This run uses the IHP SG13G2 PDK with a modified .lib file. The gates' delay, capacitance and power values were changed, so the results differ from those of the original IHP SG13G2. The other PDK files (.lef, .gds, wire RC) are unchanged.

<file path="config.mk">
export PLATFORM = ihp-sg13g2
export DESIGN_NAME = event_tag_fifo
export DESIGN_NICKNAME = d
export VERILOG_FILES = /design/src/rtl/event_tag_fifo.sv
export SDC_FILE = /design/constraint.sdc
export NUM_CORES = 1
export LEC_CHECK = 0
export BUFFER_PORTS_ARGS = -buffer_cell sg13g2_buf_2
export CAP_MARGIN = 20
export CORE_MARGIN = 22
export CORE_UTILIZATION = 55
export DETAILED_ROUTE_END_ITERATION = 8
export HOLD_SLACK_MARGIN = 0.03
export LIB_FILES = /design/modified/sg13g2_stdcell_typ_1p20V_25C.lib
export PLACE_DENSITY = 0.87
export REMOVE_ABC_BUFFERS = 1
export SETUP_SLACK_MARGIN = 0.1
export SLEW_MARGIN = 20
export SYNTH_ARGS = -nofsm -noshare
export SYNTH_HDL_FRONTEND = slang
export SYNTH_SLANG_ARGS = --single-unit
</file>
<file path="constraint.sdc">
create_clock -name SYSCLK -period 1.97 [get_ports SYSCLK]
set_clock_uncertainty 0.15 [all_clocks]
set_input_delay 0.394 -clock SYSCLK [delete_from_list [all_inputs] [get_ports SYSCLK]]
set_output_delay 0.394 -clock SYSCLK [all_outputs]
set_load 0.01 [all_outputs]
</file>
<file path="src/rtl/event_tag_fifo.sv">
// rtl/event_tag_fifo.sv - trigger tag/pattern FIFO, FWFT, optional timestamp column (EVTAG_TIMESTAMP_EN)
module event_tag_fifo #(
  parameter int AW    = 4,
  parameter int ENC_W = 14,
  parameter int SNC_W = 10,
  parameter int PAT_W = 16,
  parameter int AFULL = 2
) (
  input  logic             SYSCLK,
  input  logic             RSTB,
  input  logic             TRIG,
  input  logic [ENC_W-1:0] ENC,
  input  logic [SNC_W-1:0] SNC,
  input  logic             LOCK,
  input  logic [PAT_W-1:0] PATTERN,
  input  logic             RD_POP,
  input  logic             CLR,
  output logic [31:0]      DOUT_TAG,
  output logic [31:0]      DOUT_PAT,
  output logic [31:0]      DOUT_TS,
  output logic             EMPTY,
  output logic             FULL,
  output logic [AW:0]      COUNT,
  output logic [15:0]      OVF_CNT,
  output logic             UNDERFLOW,
  output logic             BUSY_REQ
);

  localparam int DEPTH = 1 << AW;
  localparam int TAG_W = 1 + ENC_W + SNC_W;
  localparam logic [AW:0] DEPTH_C  = {1'b1, {AW{1'b0}}};
  localparam logic [AW:0] THRESH_C = DEPTH_C - (AW+1)'(AFULL);
  localparam logic [31:0] EMPTY_WORD = 32'hFEFEFEFE;

  logic [TAG_W-1:0] tag_mem [DEPTH];
  logic [PAT_W-1:0] pat_mem [DEPTH];

  logic [AW-1:0] wr_ptr;
  logic [AW-1:0] rd_ptr;
  logic          trig_d;
  logic          push_req;
  logic          push_ok;
  logic          pop_ok;
  logic [AW:0]   count_next;
  logic [TAG_W-1:0] head_tag;
  logic [31:0]   tag_word;
  logic [31:0]   pat_word;

  assign EMPTY    = (COUNT == '0);
  assign FULL     = (COUNT == DEPTH_C);
  assign push_req = TRIG & ~trig_d;
  // A pop on a full buffer frees the slot the simultaneous push needs.
  assign push_ok  = push_req & ~CLR & (~FULL | RD_POP);
  assign pop_ok   = RD_POP & ~EMPTY & ~CLR;

  // Next occupancy; CLR wins over push and pop.
  always_comb begin
    count_next = COUNT;
    if (CLR)
      count_next = '0;
    else if (push_ok && !pop_ok)
      count_next = COUNT + 1'b1;
    else if (!push_ok && pop_ok)
      count_next = COUNT - 1'b1;
  end

  // Trigger edge history; held high in reset so a level already high cannot push.
  always_ff @(posedge SYSCLK) begin
    if (!RSTB)
      trig_d <= 1'b1;
    else
      trig_d <= TRIG;
  end

  // Pointers, occupancy and status flags.
  always_ff @(posedge SYSCLK) begin
    if (!RSTB || CLR) begin
      wr_ptr    <= '0;
      rd_ptr    <= '0;
      COUNT     <= '0;
      OVF_CNT   <= '0;
      UNDERFLOW <= 1'b0;
      BUSY_REQ  <= 1'b0;
    end else begin
      if (push_ok)
        wr_ptr <= wr_ptr + 1'b1;
      if (pop_ok)
        rd_ptr <= rd_ptr + 1'b1;
      if (push_req && FULL && !RD_POP && OVF_CNT != 16'hFFFF)
        OVF_CNT <= OVF_CNT + 1'b1;
      if (RD_POP && EMPTY)
        UNDERFLOW <= 1'b1;
      COUNT    <= count_next;
      BUSY_REQ <= (count_next >= THRESH_C);
    end
  end

  // Entry storage; contents survive reset and CLR, only pointers are cleared.
  always_ff @(posedge SYSCLK) begin
    if (push_ok) begin
      tag_mem[wr_ptr] <= {LOCK, ENC, SNC};
      pat_mem[wr_ptr] <= PATTERN;
    end
  end

  // Unpack the head entry into the 32-bit register layouts.
  always_comb begin
    head_tag = tag_mem[rd_ptr];
    tag_word = '0;
    tag_word[31] = head_tag[TAG_W-1];
    tag_word[ENC_W+SNC_W-1:0] = head_tag[ENC_W+SNC_W-1:0];
    pat_word = '0;
    pat_word[PAT_W-1:0] = pat_mem[rd_ptr];
  end

  assign DOUT_TAG = EMPTY ? EMPTY_WORD : tag_word;
  assign DOUT_PAT = EMPTY ? EMPTY_WORD : pat_word;

`ifdef EVTAG_TIMESTAMP_EN
  logic [31:0] ts_cnt;
  logic [31:0] ts_mem [DEPTH];

  // Free-running timestamp; only reset clears it, CLR does not.
  always_ff @(posedge SYSCLK) begin
    if (!RSTB)
      ts_cnt <= '0;
    else
      ts_cnt <= ts_cnt + 1'b1;
  end

  // Timestamp column written alongside each accepted entry.
  always_ff @(posedge SYSCLK) begin
    if (push_ok)
      ts_mem[wr_ptr] <= ts_cnt;
  end

  assign DOUT_TS = EMPTY ? EMPTY_WORD : ts_mem[rd_ptr];
`else
  assign DOUT_TS = 32'd0;
`endif

endmodule

</file>
<file path="ihp-sg13g2_excerpts/config.mk">
# From ihp-sg13g2/config.mk (excerpt)
# A value set with ?= is a default, which the design's own settings replace.
export DONT_USE_CELLS += \
sg13g2_lgcp_1 \
sg13g2_sighold \
sg13g2_slgcp_1 \
sg13g2_dfrbp_2
export IO_PLACER_V ?= Metal2
export IO_PLACER_H ?= Metal3
export MIN_ROUTING_LAYER    ?= Metal2
export MAX_ROUTING_LAYER    ?= Metal5
</file>
<file path="ihp-sg13g2_excerpts/tech.lef">
# From ihp-sg13g2/lef/sg13g2_tech.lef (excerpt)
LAYER Metal2
  TYPE ROUTING ;
  DIRECTION VERTICAL ;
  PITCH 0.48 ;
  WIDTH 0.20 ;
END Metal2
LAYER Metal3
  TYPE ROUTING ;
  DIRECTION HORIZONTAL ;
  PITCH 0.42 ;
  WIDTH 0.20 ;
END Metal3
LAYER Metal4
  TYPE ROUTING ;
  DIRECTION VERTICAL ;
  PITCH 0.48 ;
  WIDTH 0.20 ;
END Metal4
LAYER Metal5
  TYPE ROUTING ;
  DIRECTION HORIZONTAL ;
  PITCH 0.42 ;
  WIDTH 0.20 ;
END Metal5
# From ihp-sg13g2/lef/sg13g2_stdcell.lef (excerpt)
SITE CoreSite
  CLASS CORE ;
  SIZE 0.48 BY 3.78 ;
END CoreSite
</file>
<file path="ihp-sg13g2_excerpts/setRC.tcl">
# From ihp-sg13g2/setRC.tcl (excerpt)
# kohm/um and pF/um, for estimates until the routed wires are extracted.
set_layer_rc -layer Metal2 -resistance 2.53519E-03 -capacitance 1.69121E-04
set_layer_rc -layer Metal3 -resistance 1.54329E-03 -capacitance 1.82832E-04
set_layer_rc -layer Metal4 -resistance 6.31424E-04 -capacitance 1.66454E-04
set_layer_rc -layer Metal5 -resistance 6.84051E-04 -capacitance 8.57431E-05
set_wire_rc -signal -resistance 2.07259E-03 -capacitance 1.73072E-04
set_wire_rc -clock -resistance 2.48603E-03 -capacitance 1.44812E-04
</file>
<file path="ihp-sg13g2_excerpts/modified/cells.lib">
/* modified .lib: these are not the original PDK's values */
/* Excerpt of the modified library that the flow read. It holds, for a selection of cell families,
   the type with the most instances after synthesis. It also covers part of the worst setup path
   after layout. Some of that path's arcs have their delay table, with only the index points near
   the path's slews and loads. Where several tables fit an arc's edges, the slowest sets its delay;
   tables that set no delay on this path are left out. Further tables are examples, with their first
   few index points only. Other cells, attributes and tables are omitted. */
/* /design/modified/sg13g2_stdcell_typ_1p20V_25C.lib (modified) */
library (sg13g2_stdcell_typ_1p20V_25C) {
  delay_model : table_lookup;
  capacitive_load_unit (1,pf);
  leakage_power_unit : "1pW";
  time_unit : "1ns";
  voltage_unit : "1V";
  nom_voltage : 1.2;
  power_lut_template (POWER_7x7ds1) {
    variable_1 : input_transition_time;
    variable_2 : total_output_net_capacitance;
  }
  lu_table_template (TIMING_DELAY_7x7ds1) {
    variable_1 : input_net_transition;
    variable_2 : total_output_net_capacitance;
  }
  power_lut_template (passive_POWER_7x1ds1) {
    variable_1 : input_transition_time;
  }
  cell (sg13g2_a21oi_1) {
    area : 9.072;
    cell_leakage_power : 130.504;
    pin (Y) {
      direction : "output";
      function : "!((A1*A2)+B1)";
      max_capacitance : 0.3;
      timing () {
        related_pin : "A1";
        timing_sense : negative_unate;
        timing_type : combinational;
        cell_rise (TIMING_DELAY_7x7ds1) {
          index_1 ("0.0186, 0.0966");
          index_2 ("0.001, 0.0234");
          values ( \
            "0.0347135, 0.13224", \
            "0.0537594, 0.15626" \
          );
        }
      }
    }
    pin (A1) {
      direction : "input";
      capacitance : 0.00310434;
    }
    pin (A2) {
      direction : "input";
      capacitance : 0.00314097;
    }
    pin (B1) {
      direction : "input";
      capacitance : 0.00296464;
    }
  }
  cell (sg13g2_and4_1) {
    area : 14.5152;
    cell_leakage_power : 244.573;
    pin (X) {
      direction : "output";
      function : "(A*B*C*D)";
      max_capacitance : 0.3;
      timing () {
        related_pin : "A";
        timing_sense : positive_unate;
        timing_type : combinational;
        cell_rise (TIMING_DELAY_7x7ds1) {
          index_1 ("0.0186, 0.0966, 0.174");
          index_2 ("0.001, 0.0234, 0.039");
          values ( \
            "0.158158, 0.273343, 0.336683", \
            "0.199965, 0.316104, 0.379331", \
            "0.234111, 0.351524, 0.415172" \
          );
        }
      }
    }
    pin (A) {
      direction : "input";
      capacitance : 0.00229868;
    }
    pin (B) {
      direction : "input";
      capacitance : 0.00242092;
    }
    pin (C) {
      direction : "input";
      capacitance : 0.00241645;
    }
    pin (D) {
      direction : "input";
      capacitance : 0.00242418;
    }
  }
  cell (sg13g2_buf_1) {
    area : 7.2576;
    cell_leakage_power : 113.627;
    pin (X) {
      direction : "output";
      function : "A";
      max_capacitance : 0.3;
      timing () {
        related_pin : "A";
        timing_sense : positive_unate;
        timing_type : combinational;
        cell_rise (TIMING_DELAY_7x7ds1) {
          index_1 ("0.3294, 0.6408");
          index_2 ("0.0234, 0.039");
          values ( \
            "0.186488, 0.226491", \
            "0.229087, 0.268748" \
          );
        }
      }
      internal_power () {
        related_pin : "A";
        rise_power (POWER_7x7ds1) {
          index_1 ("0.0186, 0.0966");
          index_2 ("0.001, 0.0234");
          values ( \
            "0.00622872, 0.00667562", \
            "0.00593292, 0.00629923" \
          );
        }
      }
    }
    pin (A) {
      direction : "input";
      capacitance : 0.00305558;
    }
  }
  cell (sg13g2_dfrbpq_1) {
    area : 48.9888;
    cell_leakage_power : 832.141;
    pin (Q) {
      direction : "output";
      function : "IQ";
      max_capacitance : 0.3;
      timing () {
        related_pin : "CLK";
        timing_sense : non_unate;
        timing_type : rising_edge;
        cell_rise (TIMING_DELAY_7x7ds1) {
          index_1 ("0.0186, 0.0966");
          index_2 ("0.0234, 0.039, 0.0648, 0.108");
          values ( \
            "0.294669, 0.35228, 0.447867, 0.606858", \
            "0.345404, 0.403168, 0.498279, 0.657375" \
          );
        }
      }
    }
    pin (CLK) {
      direction : "input";
      capacitance : 0.00285277;
      internal_power () {
        rise_power (passive_POWER_7x1ds1) {
          index_1 ("0.0186, 0.0966, 0.174");
          values ( \
            "0.0114887, 0.0110869, 0.0111144" \
          );
        }
      }
    }
    pin (D) {
      direction : "input";
      capacitance : 0.00146221;
    }
    pin (RESET_B) {
      direction : "input";
      capacitance : 0.00523926;
    }
    ff (IQ,IQN) {
      clear : "RESET_B'";
      clocked_on : "CLK";
      next_state : "D";
    }
  }
  cell (sg13g2_inv_1) {
    area : 5.4432;
    cell_leakage_power : 108.996;
    pin (Y) {
      direction : "output";
      function : "!(A)";
      max_capacitance : 0.3;
      timing () {
        related_pin : "A";
        timing_sense : negative_unate;
        timing_type : combinational;
        cell_fall (TIMING_DELAY_7x7ds1) {
          index_1 ("0.174, 0.3294");
          index_2 ("0.001, 0.0234, 0.039");
          values ( \
            "0.0433498, 0.13063, 0.168708", \
            "0.0550126, 0.174442, 0.223564" \
          );
        }
      }
    }
    pin (A) {
      direction : "input";
      capacitance : 0.0028101;
    }
  }
  cell (sg13g2_mux2_1) {
    area : 18.144;
    cell_leakage_power : 241.412;
    pin (X) {
      direction : "output";
      function : "(!S*A0)+(S*A1)";
      max_capacitance : 0.3;
      timing () {
        related_pin : "S";
        timing_sense : negative_unate;
        timing_type : combinational;
        when : "(A0 * !A1)";
        cell_rise (TIMING_DELAY_7x7ds1) {
          index_1 ("0.0186, 0.0966, 0.174");
          index_2 ("0.001, 0.0234, 0.039");
          values ( \
            "0.107473, 0.171868, 0.212493", \
            "0.138443, 0.202934, 0.243573", \
            "0.157703, 0.22217, 0.262735" \
          );
        }
      }
      internal_power () {
        related_pin : "S";
        rise_power (POWER_7x7ds1) {
          index_1 ("0.0186, 0.0966, 0.174");
          index_2 ("0.001, 0.0234");
          values ( \
            "0.00753372, 0.00784962", \
            "0.00745791, 0.00775779", \
            "0.00743201, 0.00767313" \
          );
        }
      }
    }
    pin (A0) {
      direction : "input";
      capacitance : 0.00392058;
    }
    pin (A1) {
      direction : "input";
      capacitance : 0.0040673;
    }
    pin (S) {
      direction : "input";
      capacitance : 0.00712094;
    }
  }
  cell (sg13g2_nand2_1) {
    area : 7.2576;
    cell_leakage_power : 97.4947;
    pin (Y) {
      direction : "output";
      function : "!(A*B)";
      max_capacitance : 0.3;
    }
    pin (A) {
      direction : "input";
      capacitance : 0.00346312;
    }
    pin (B) {
      direction : "input";
      capacitance : 0.00357374;
    }
  }
  cell (sg13g2_nand3_1) {
    area : 9.072;
    pin (Y) {
      direction : "output";
      function : "!(A*B*C)";
      max_capacitance : 0.3;
      timing () {
        related_pin : "B";
        timing_sense : negative_unate;
        timing_type : combinational;
        cell_fall (TIMING_DELAY_7x7ds1) {
          index_1 ("0.0186, 0.0966, 0.174");
          index_2 ("0.0234, 0.039");
          values ( \
            "0.137709, 0.2056", \
            "0.162837, 0.231071", \
            "0.185866, 0.25529" \
          );
        }
      }
    }
    pin (A) {
      direction : "input";
      capacitance : 0.00345572;
    }
    pin (B) {
      direction : "input";
      capacitance : 0.00361139;
    }
    pin (C) {
      direction : "input";
      capacitance : 0.003575;
    }
  }
  cell (sg13g2_nor2_1) {
    area : 7.2576;
    cell_leakage_power : 93.7036;
    pin (Y) {
      direction : "output";
      function : "!(A+B)";
      max_capacitance : 0.3;
    }
    pin (A) {
      direction : "input";
      capacitance : 0.00413532;
    }
    pin (B) {
      direction : "input";
      capacitance : 0.00396992;
    }
  }
  cell (sg13g2_nor3_1) {
    area : 9.072;
    pin (Y) {
      direction : "output";
      function : "!(A+B+C)";
      max_capacitance : 0.3;
      timing () {
        related_pin : "B";
        timing_sense : negative_unate;
        timing_type : combinational;
        cell_rise (TIMING_DELAY_7x7ds1) {
          index_1 ("0.0186, 0.0966, 0.174, 0.3294");
          index_2 ("0.001, 0.0234, 0.039");
          values ( \
            "0.0905876, 0.34311, 0.5168", \
            "0.122533, 0.379595, 0.553753", \
            "0.142777, 0.412919, 0.587179", \
            "0.16947, 0.476537, 0.655079" \
          );
        }
      }
    }
    pin (A) {
      direction : "input";
      capacitance : 0.00409493;
    }
    pin (B) {
      direction : "input";
      capacitance : 0.00411027;
    }
    pin (C) {
      direction : "input";
      capacitance : 0.00394231;
    }
  }
  cell (sg13g2_o21ai_1) {
    area : 9.072;
    cell_leakage_power : 187.427;
    pin (Y) {
      direction : "output";
      function : "!((A1+A2)*B1)";
      max_capacitance : 0.3;
      timing () {
        related_pin : "A1";
        timing_sense : negative_unate;
        timing_type : combinational;
        cell_rise (TIMING_DELAY_7x7ds1) {
          index_1 ("0.0186, 0.0966, 0.174");
          index_2 ("0.001, 0.0234, 0.039");
          values ( \
            "0.0728572, 0.243753, 0.360773", \
            "0.10393, 0.279075, 0.396402", \
            "0.124134, 0.309304, 0.427061" \
          );
        }
      }
    }
    pin (A1) {
      direction : "input";
      capacitance : 0.00448416;
    }
    pin (A2) {
      direction : "input";
      capacitance : 0.004443;
    }
    pin (B1) {
      direction : "input";
      capacitance : 0.00426881;
    }
  }
  cell (sg13g2_or2_1) {
    area : 9.072;
    cell_leakage_power : 181.534;
    pin (X) {
      direction : "output";
      function : "(A+B)";
      max_capacitance : 0.3;
      timing () {
        related_pin : "A";
        timing_sense : positive_unate;
        timing_type : combinational;
        cell_rise (TIMING_DELAY_7x7ds1) {
          index_1 ("0.0186, 0.0966");
          index_2 ("0.001, 0.0234");
          values ( \
            "0.052421, 0.113777", \
            "0.0869833, 0.148826" \
          );
        }
      }
    }
    pin (A) {
      direction : "input";
      capacitance : 0.0033575;
    }
    pin (B) {
      direction : "input";
      capacitance : 0.00312408;
    }
  }
  cell (sg13g2_tiehi) {
    area : 7.2576;
    cell_leakage_power : 55.7435;
    pin (L_HI) {
      direction : "output";
      function : "1";
    }
  }
  cell (sg13g2_xnor2_1) {
    area : 14.5152;
    cell_leakage_power : 192.819;
    pin (Y) {
      direction : "output";
      function : "!(A^B)";
      max_capacitance : 0.3;
      timing () {
        related_pin : "A";
        timing_sense : non_unate;
        timing_type : combinational;
        cell_rise (TIMING_DELAY_7x7ds1) {
          index_1 ("0.0186, 0.0966");
          index_2 ("0.001, 0.0234, 0.039");
          values ( \
            "0.0723468, 0.247932, 0.367542", \
            "0.108977, 0.290715, 0.410809" \
          );
        }
      }
    }
    pin (A) {
      direction : "input";
      capacitance : 0.00601532;
    }
    pin (B) {
      direction : "input";
      capacitance : 0.00544449;
    }
  }
}
</file>
# results with the modified .lib
The excerpt's cells in the synthesized netlist

Cells by type:

| cell             | count | area (µm²) |
|---|---|---|
| dfrbpq_1         | 692   | 33900.2 |
| mux2_1           | 676   | 12265.3 |
| buf_1            | 181   | 1313.6 |
| nor2_1           | 45    | 326.6 |
| a21oi_1          | 44    | 399.2 |
| or2_1            | 38    | 344.7 |
| nand2_1          | 20    | 145.2 |
| nand3_1          | 18    | 163.3 |
| o21ai_1          | 12    | 108.9 |
| inv_1            | 12    | 65.3 |
| xnor2_1          | 10    | 145.2 |
| and4_1           | 9     | 130.6 |
| nor3_1           | 8     | 72.6 |
| tiehi            | 1     | 7.3 |
| other types (24) | 383   | 9830.4 |
| all cells        | 2149  | 59218.3 |

Slew, load and delay along the final worst setup path

With extracted wires. A load is pins plus wire; the timer also models wire resistance, so a delay can differ from the table's value at that load.

Path kind: reg-to-reg
Launch clock arrival: 0.3420 ns

Arc by arc:

| cell     | arc      | transitions  | input wire delay (ns) | input slew (ns) | load capacitance (pF) | arc delay (ns) | arrival at the output (ns) |
|---|---|---|---|---|---|---|---|
| dfrbpq_1 | CLK -> Q | rise -> rise | 0.0000                | 0.0261          | 0.0450                | 0.3786         | 0.7207 |
| inv_1    | A -> Y   | rise -> fall | 0.0013                | 0.2492          | 0.0246                | 0.1550         | 0.8770 |
| nor3_1   | B -> Y   | fall -> rise | 0.0004                | 0.1089          | 0.0312                | 0.4716         | 1.3489 |
| buf_1    | A -> X   | rise -> rise | 0.0011                | 0.5252          | 0.0310                | 0.2319         | 1.5820 |
| nand3_1  | B -> Y   | rise -> fall | 0.0011                | 0.1242          | 0.0345                | 0.2193         | 1.8024 |
| buf_8    | A -> X   | fall -> fall | 0.0008                | 0.2512          | 0.1392                | 0.1742         | 1.9774 |
| buf_16   | A -> X   | fall -> fall | 0.0040                | 0.0711          | 0.1253                | 0.1004         | 2.0819 |
| buf_8    | A -> X   | fall -> fall | 0.0028                | 0.0368          | 0.0091                | 0.0686         | 2.1533 |
| mux2_1   | S -> X   | fall -> rise | 0.0001                | 0.0181          | 0.0117                | 0.1380         | 2.2914 |

Data arrival time: 2.2918 ns
Data required time: 2.0152 ns
Setup slack: -0.2765 ns

# results with the modified .lib
==> reports/metrics.yaml <==
rows: 86
yosys.area.top_type: "dfrbpq_1"
slew_viol_final: 0
synthesis.area_sq_um: 59220
violations: "max-fanout violations, negative setup slack"
clock_sinks: 692
synth_simple_gate_area_share_pct: 3.190
muxShareOfSynthArea_pct: 32.81
routedWlPerCell_um: 48.00
worst_setup_path_start_kind: "flip-flop"
wl_metal4_mm: 16.15
relSlewSlack_pct: 78.02
slowest_stage: "nor3_1"
vias: 24210
grt_overflow: 0
die_w_um: 372.1
worstSetupPathType: "reg -> reg"
dr.pass1.iters: 5
cts.htree.levels: 4
grt_first_pass_wirelength_mm: 199.6
metal2Wirelength_mm: 82.95
port_buffers: 131
cts-root-buf: "buf_16"
gp_congestion: 0.5080
nets: 3411
fillers: 3124
hpwlAfterDp_mm: 83.22
grt_max_degree: 17
synth_compound_gate_area_share_pct: 0.9957
tapCellCount: 0
cts_tree: "done"
critPathBufInv: 5
worst_slack_ns: -0.2765
drt-total-wl_mm: 161.9
fin_tns_setup_ns: -62.02
die_h_um: 372.1
fin_util_pct: 75.09
antenna_found_initial: 0
drv_fanout: 1
synth.ff_latch_count: 692
path_max_fanout: 8
synth-xor-area-share_pct: 0.3432
crit_arrival_ns: 2.29
critical_path_required_ns: 2.02
synth_cell_types: 38
min_path_type: "in -> reg"
synthTopCellsByArea: "dfrbpq_1 (57%), mux2_1 (21%), mux4_1 (12%)"
viasPerCell: 7.176
rsz0062_at_grt: "true"
yosysSeqAreaShare_pct: 57.25
cp_cell_sequence: "inv_1 > nor3_1 > buf_1 > nand3_1 > buf_8 > buf_16 > buf_8 > mux2_1"
synth_top_area_share_pct: 57.25
fin_crit_sh_pct: 114.0
timing.fmax_mhz: 445.1
synthToLayoutAreaGrowth_pct: 35.14
hold_viol_final: 0
ios: 167
worstMarginPinSlew_ns: 0.5512
irDropWorstVdd_mv: 9.167
cpPeakStageDelay_ns: 0.47
power.density_nw_per_um2: 452.1
synth_cells: 2149
leakagePower_nw: 2765
n_antenna_cell: 0
worstSetupEndpointType: "flip-flop"
synth.avg_cell_area_sq_um: 27.56
seqCellArea_sq_um: 33910
critical-path-top-delay-family: "buffers and inverters"
drt_iter0_markers: 2115
multi_input_area_sq_um: 22370
setup_violations: 484
coreArea_sq_um: 106600
start_util_pct: 55.57
ant_nets: 0
cap_violations: 0
clock_latency_ns: 0.34
dr.max_layer_used: "Metal5"
grt_use_total_pct: 12.73
clk_path_buf_depth: 3
dieArea_sq_um: 138500
min_period_ns: 2.247
numCtsBuffers: 104
ys_dominant_reg_cell: "dfrbpq_1"
drive_above_1_share_pct: 19.63
dr_wl_metal3_mm: 62.52
cp_common_cell: "buf_8"
outcome: "finished, violations left"
drc: 0
synth_comb_area_leader: "multiplexers"
clk_pin_slew_ns: 0.03
grt_pass1_vias: 23040
ys_warn_count: 1
[layer usage]
metal	vias up	GRT usage [%]
Metal5	-	0
Metal4	20	0.8939
Metal3	1678	18.60
Metal2	12260	32.98
Metal1	10250	-
[cell type report]
cell class              count  area share, %
flip-flops and latches    692          42.38
multi-input cells        1141          27.95
repair buffers            686          16.54
tie cells                 727          6.593
clock buffers             114          6.434
inverters                  13         0.1020
[timing repair]
action / in CTS / in global routing
endpoints found under the setup margin: 307 / 668
pin swaps: 15 / 31
hold endpoints to repair: 5 / 10
hold buffers: 4 / 6
cloned: 0 / 0
gates resized for setup: 327 / 246
setup buffers: 84 / 119
[stage by stage]
| step | instance area (sq um) | cells | hold WS, ns | setup slack, ns | total power (W) |
|---|---|---|---|---|---|
| 2_1_floorplan | 61360 | 2573 | 0.2108 | -6.145 | 0.02121 |
| 3_3_place_gp | 66760 | 3046 | 0.2238 | -0.03634 | 0.02159 |
| 3_5_place_dp | 66760 | 3046 | 0.2328 | -0.03108 | 0.02163 |
| 4_1_cts | 76030 | 3248 | 0.03190 | -0.2206 | 0.03547 |
| 5_1_grt | 80030 | 3373 | -0.005437 | -0.3979 | 0.03667 |
| 6_report | 80030 | 3373 | 0.1041 | -0.2765 | 0.03618 |
[synthesized netlist by cell type, types with 18 or more instances]
master    instances
nand2_1          20
buf_2            43
nand3_1          18
nor2_1           45
buf_8            33
buf_1           181
or2_1            38
mux4_1          188
dfrbpq_1        692
buf_4            44
a21oi_1          44
nor2b_1          21
mux2_1          676
[flip-flops by register name, indices dropped and copies added, names as in the netlist, named ones only]
name,cells
wr_ptr,4
rd_ptr,4
OVF_CNT,16
trig_d,1
tag_mem,400
UNDERFLOW,1
pat_mem,256
BUSY_REQ,1
COUNT,5
[cell usage in the layout, fill, tap and decap left out, types with 5 or more instances in the layout]
cell type and instances:
nor2b_2 8, o21ai_1 12, xnor2_1 10, nor2b_1 14, buf_2 153, and4_1 8, dlygate4sd3_1 10, mux2_1 673
tielo 35, buf_1 211, buf_8 152, nand3_1 18, nand2_2 6, dfrbpq_1 685, nand4_1 7, buf_16 251
dfrbpq_2 7, a21oi_1 26, or2_1 38, inv_1 11, nor2_1 25, nor2_2 22, mux4_1 188, a21oi_2 19
nor3_1 7, tiehi 692, nand2_1 14, and2_1 5, nor4_2 6, nor3_2 5, buf_4 23
[cells by family (layout without fill, tap and decap cells)]
logic type                Yosys count  after routing
xor gates and xnor gates           14             14
buffers and inverters             314            813
other                               2            727
and+or+nand+nor                   201            201
AOI/OAI and AO/OA                  62             62
muxes                             864            864
DFF                               692            692
[worst reg2reg max path, delay by kind of cell, from the launching register on]
kind	cells	stage delay, ns
DFF	1	0.38
muxes	1	0.14
buffers and inverters	5	0.73
and+or+nand+nor	2	0.69
[path summary, 6_finish.rpt]
| path | from | endpoint | slack [ns] | cells past startpoint |
|---|---|---|---|---|
| hold reg to reg | UNDERFLOW | UNDERFLOW | 0.24 | 2 |
| hold / removal | ENC[0] | tag_mem[0][10] | 0.10 | 2 |
| setup reg to reg | wr_ptr[1] | tag_mem[3][21] | -0.28 | 8 |
| setup / recovery | wr_ptr[1] | tag_mem[3][21] | -0.28 | 8 |
[power breakdown]
group | total, W | switching, W | internal, W
logic | 0.00154 | 0.000900 | 0.000643
clock network | 0.0143 | 0.00514 | 0.00912
registers | 0.0204 | 0.000173 | 0.0202
Note: power is estimated with default switching activity, not from simulation.
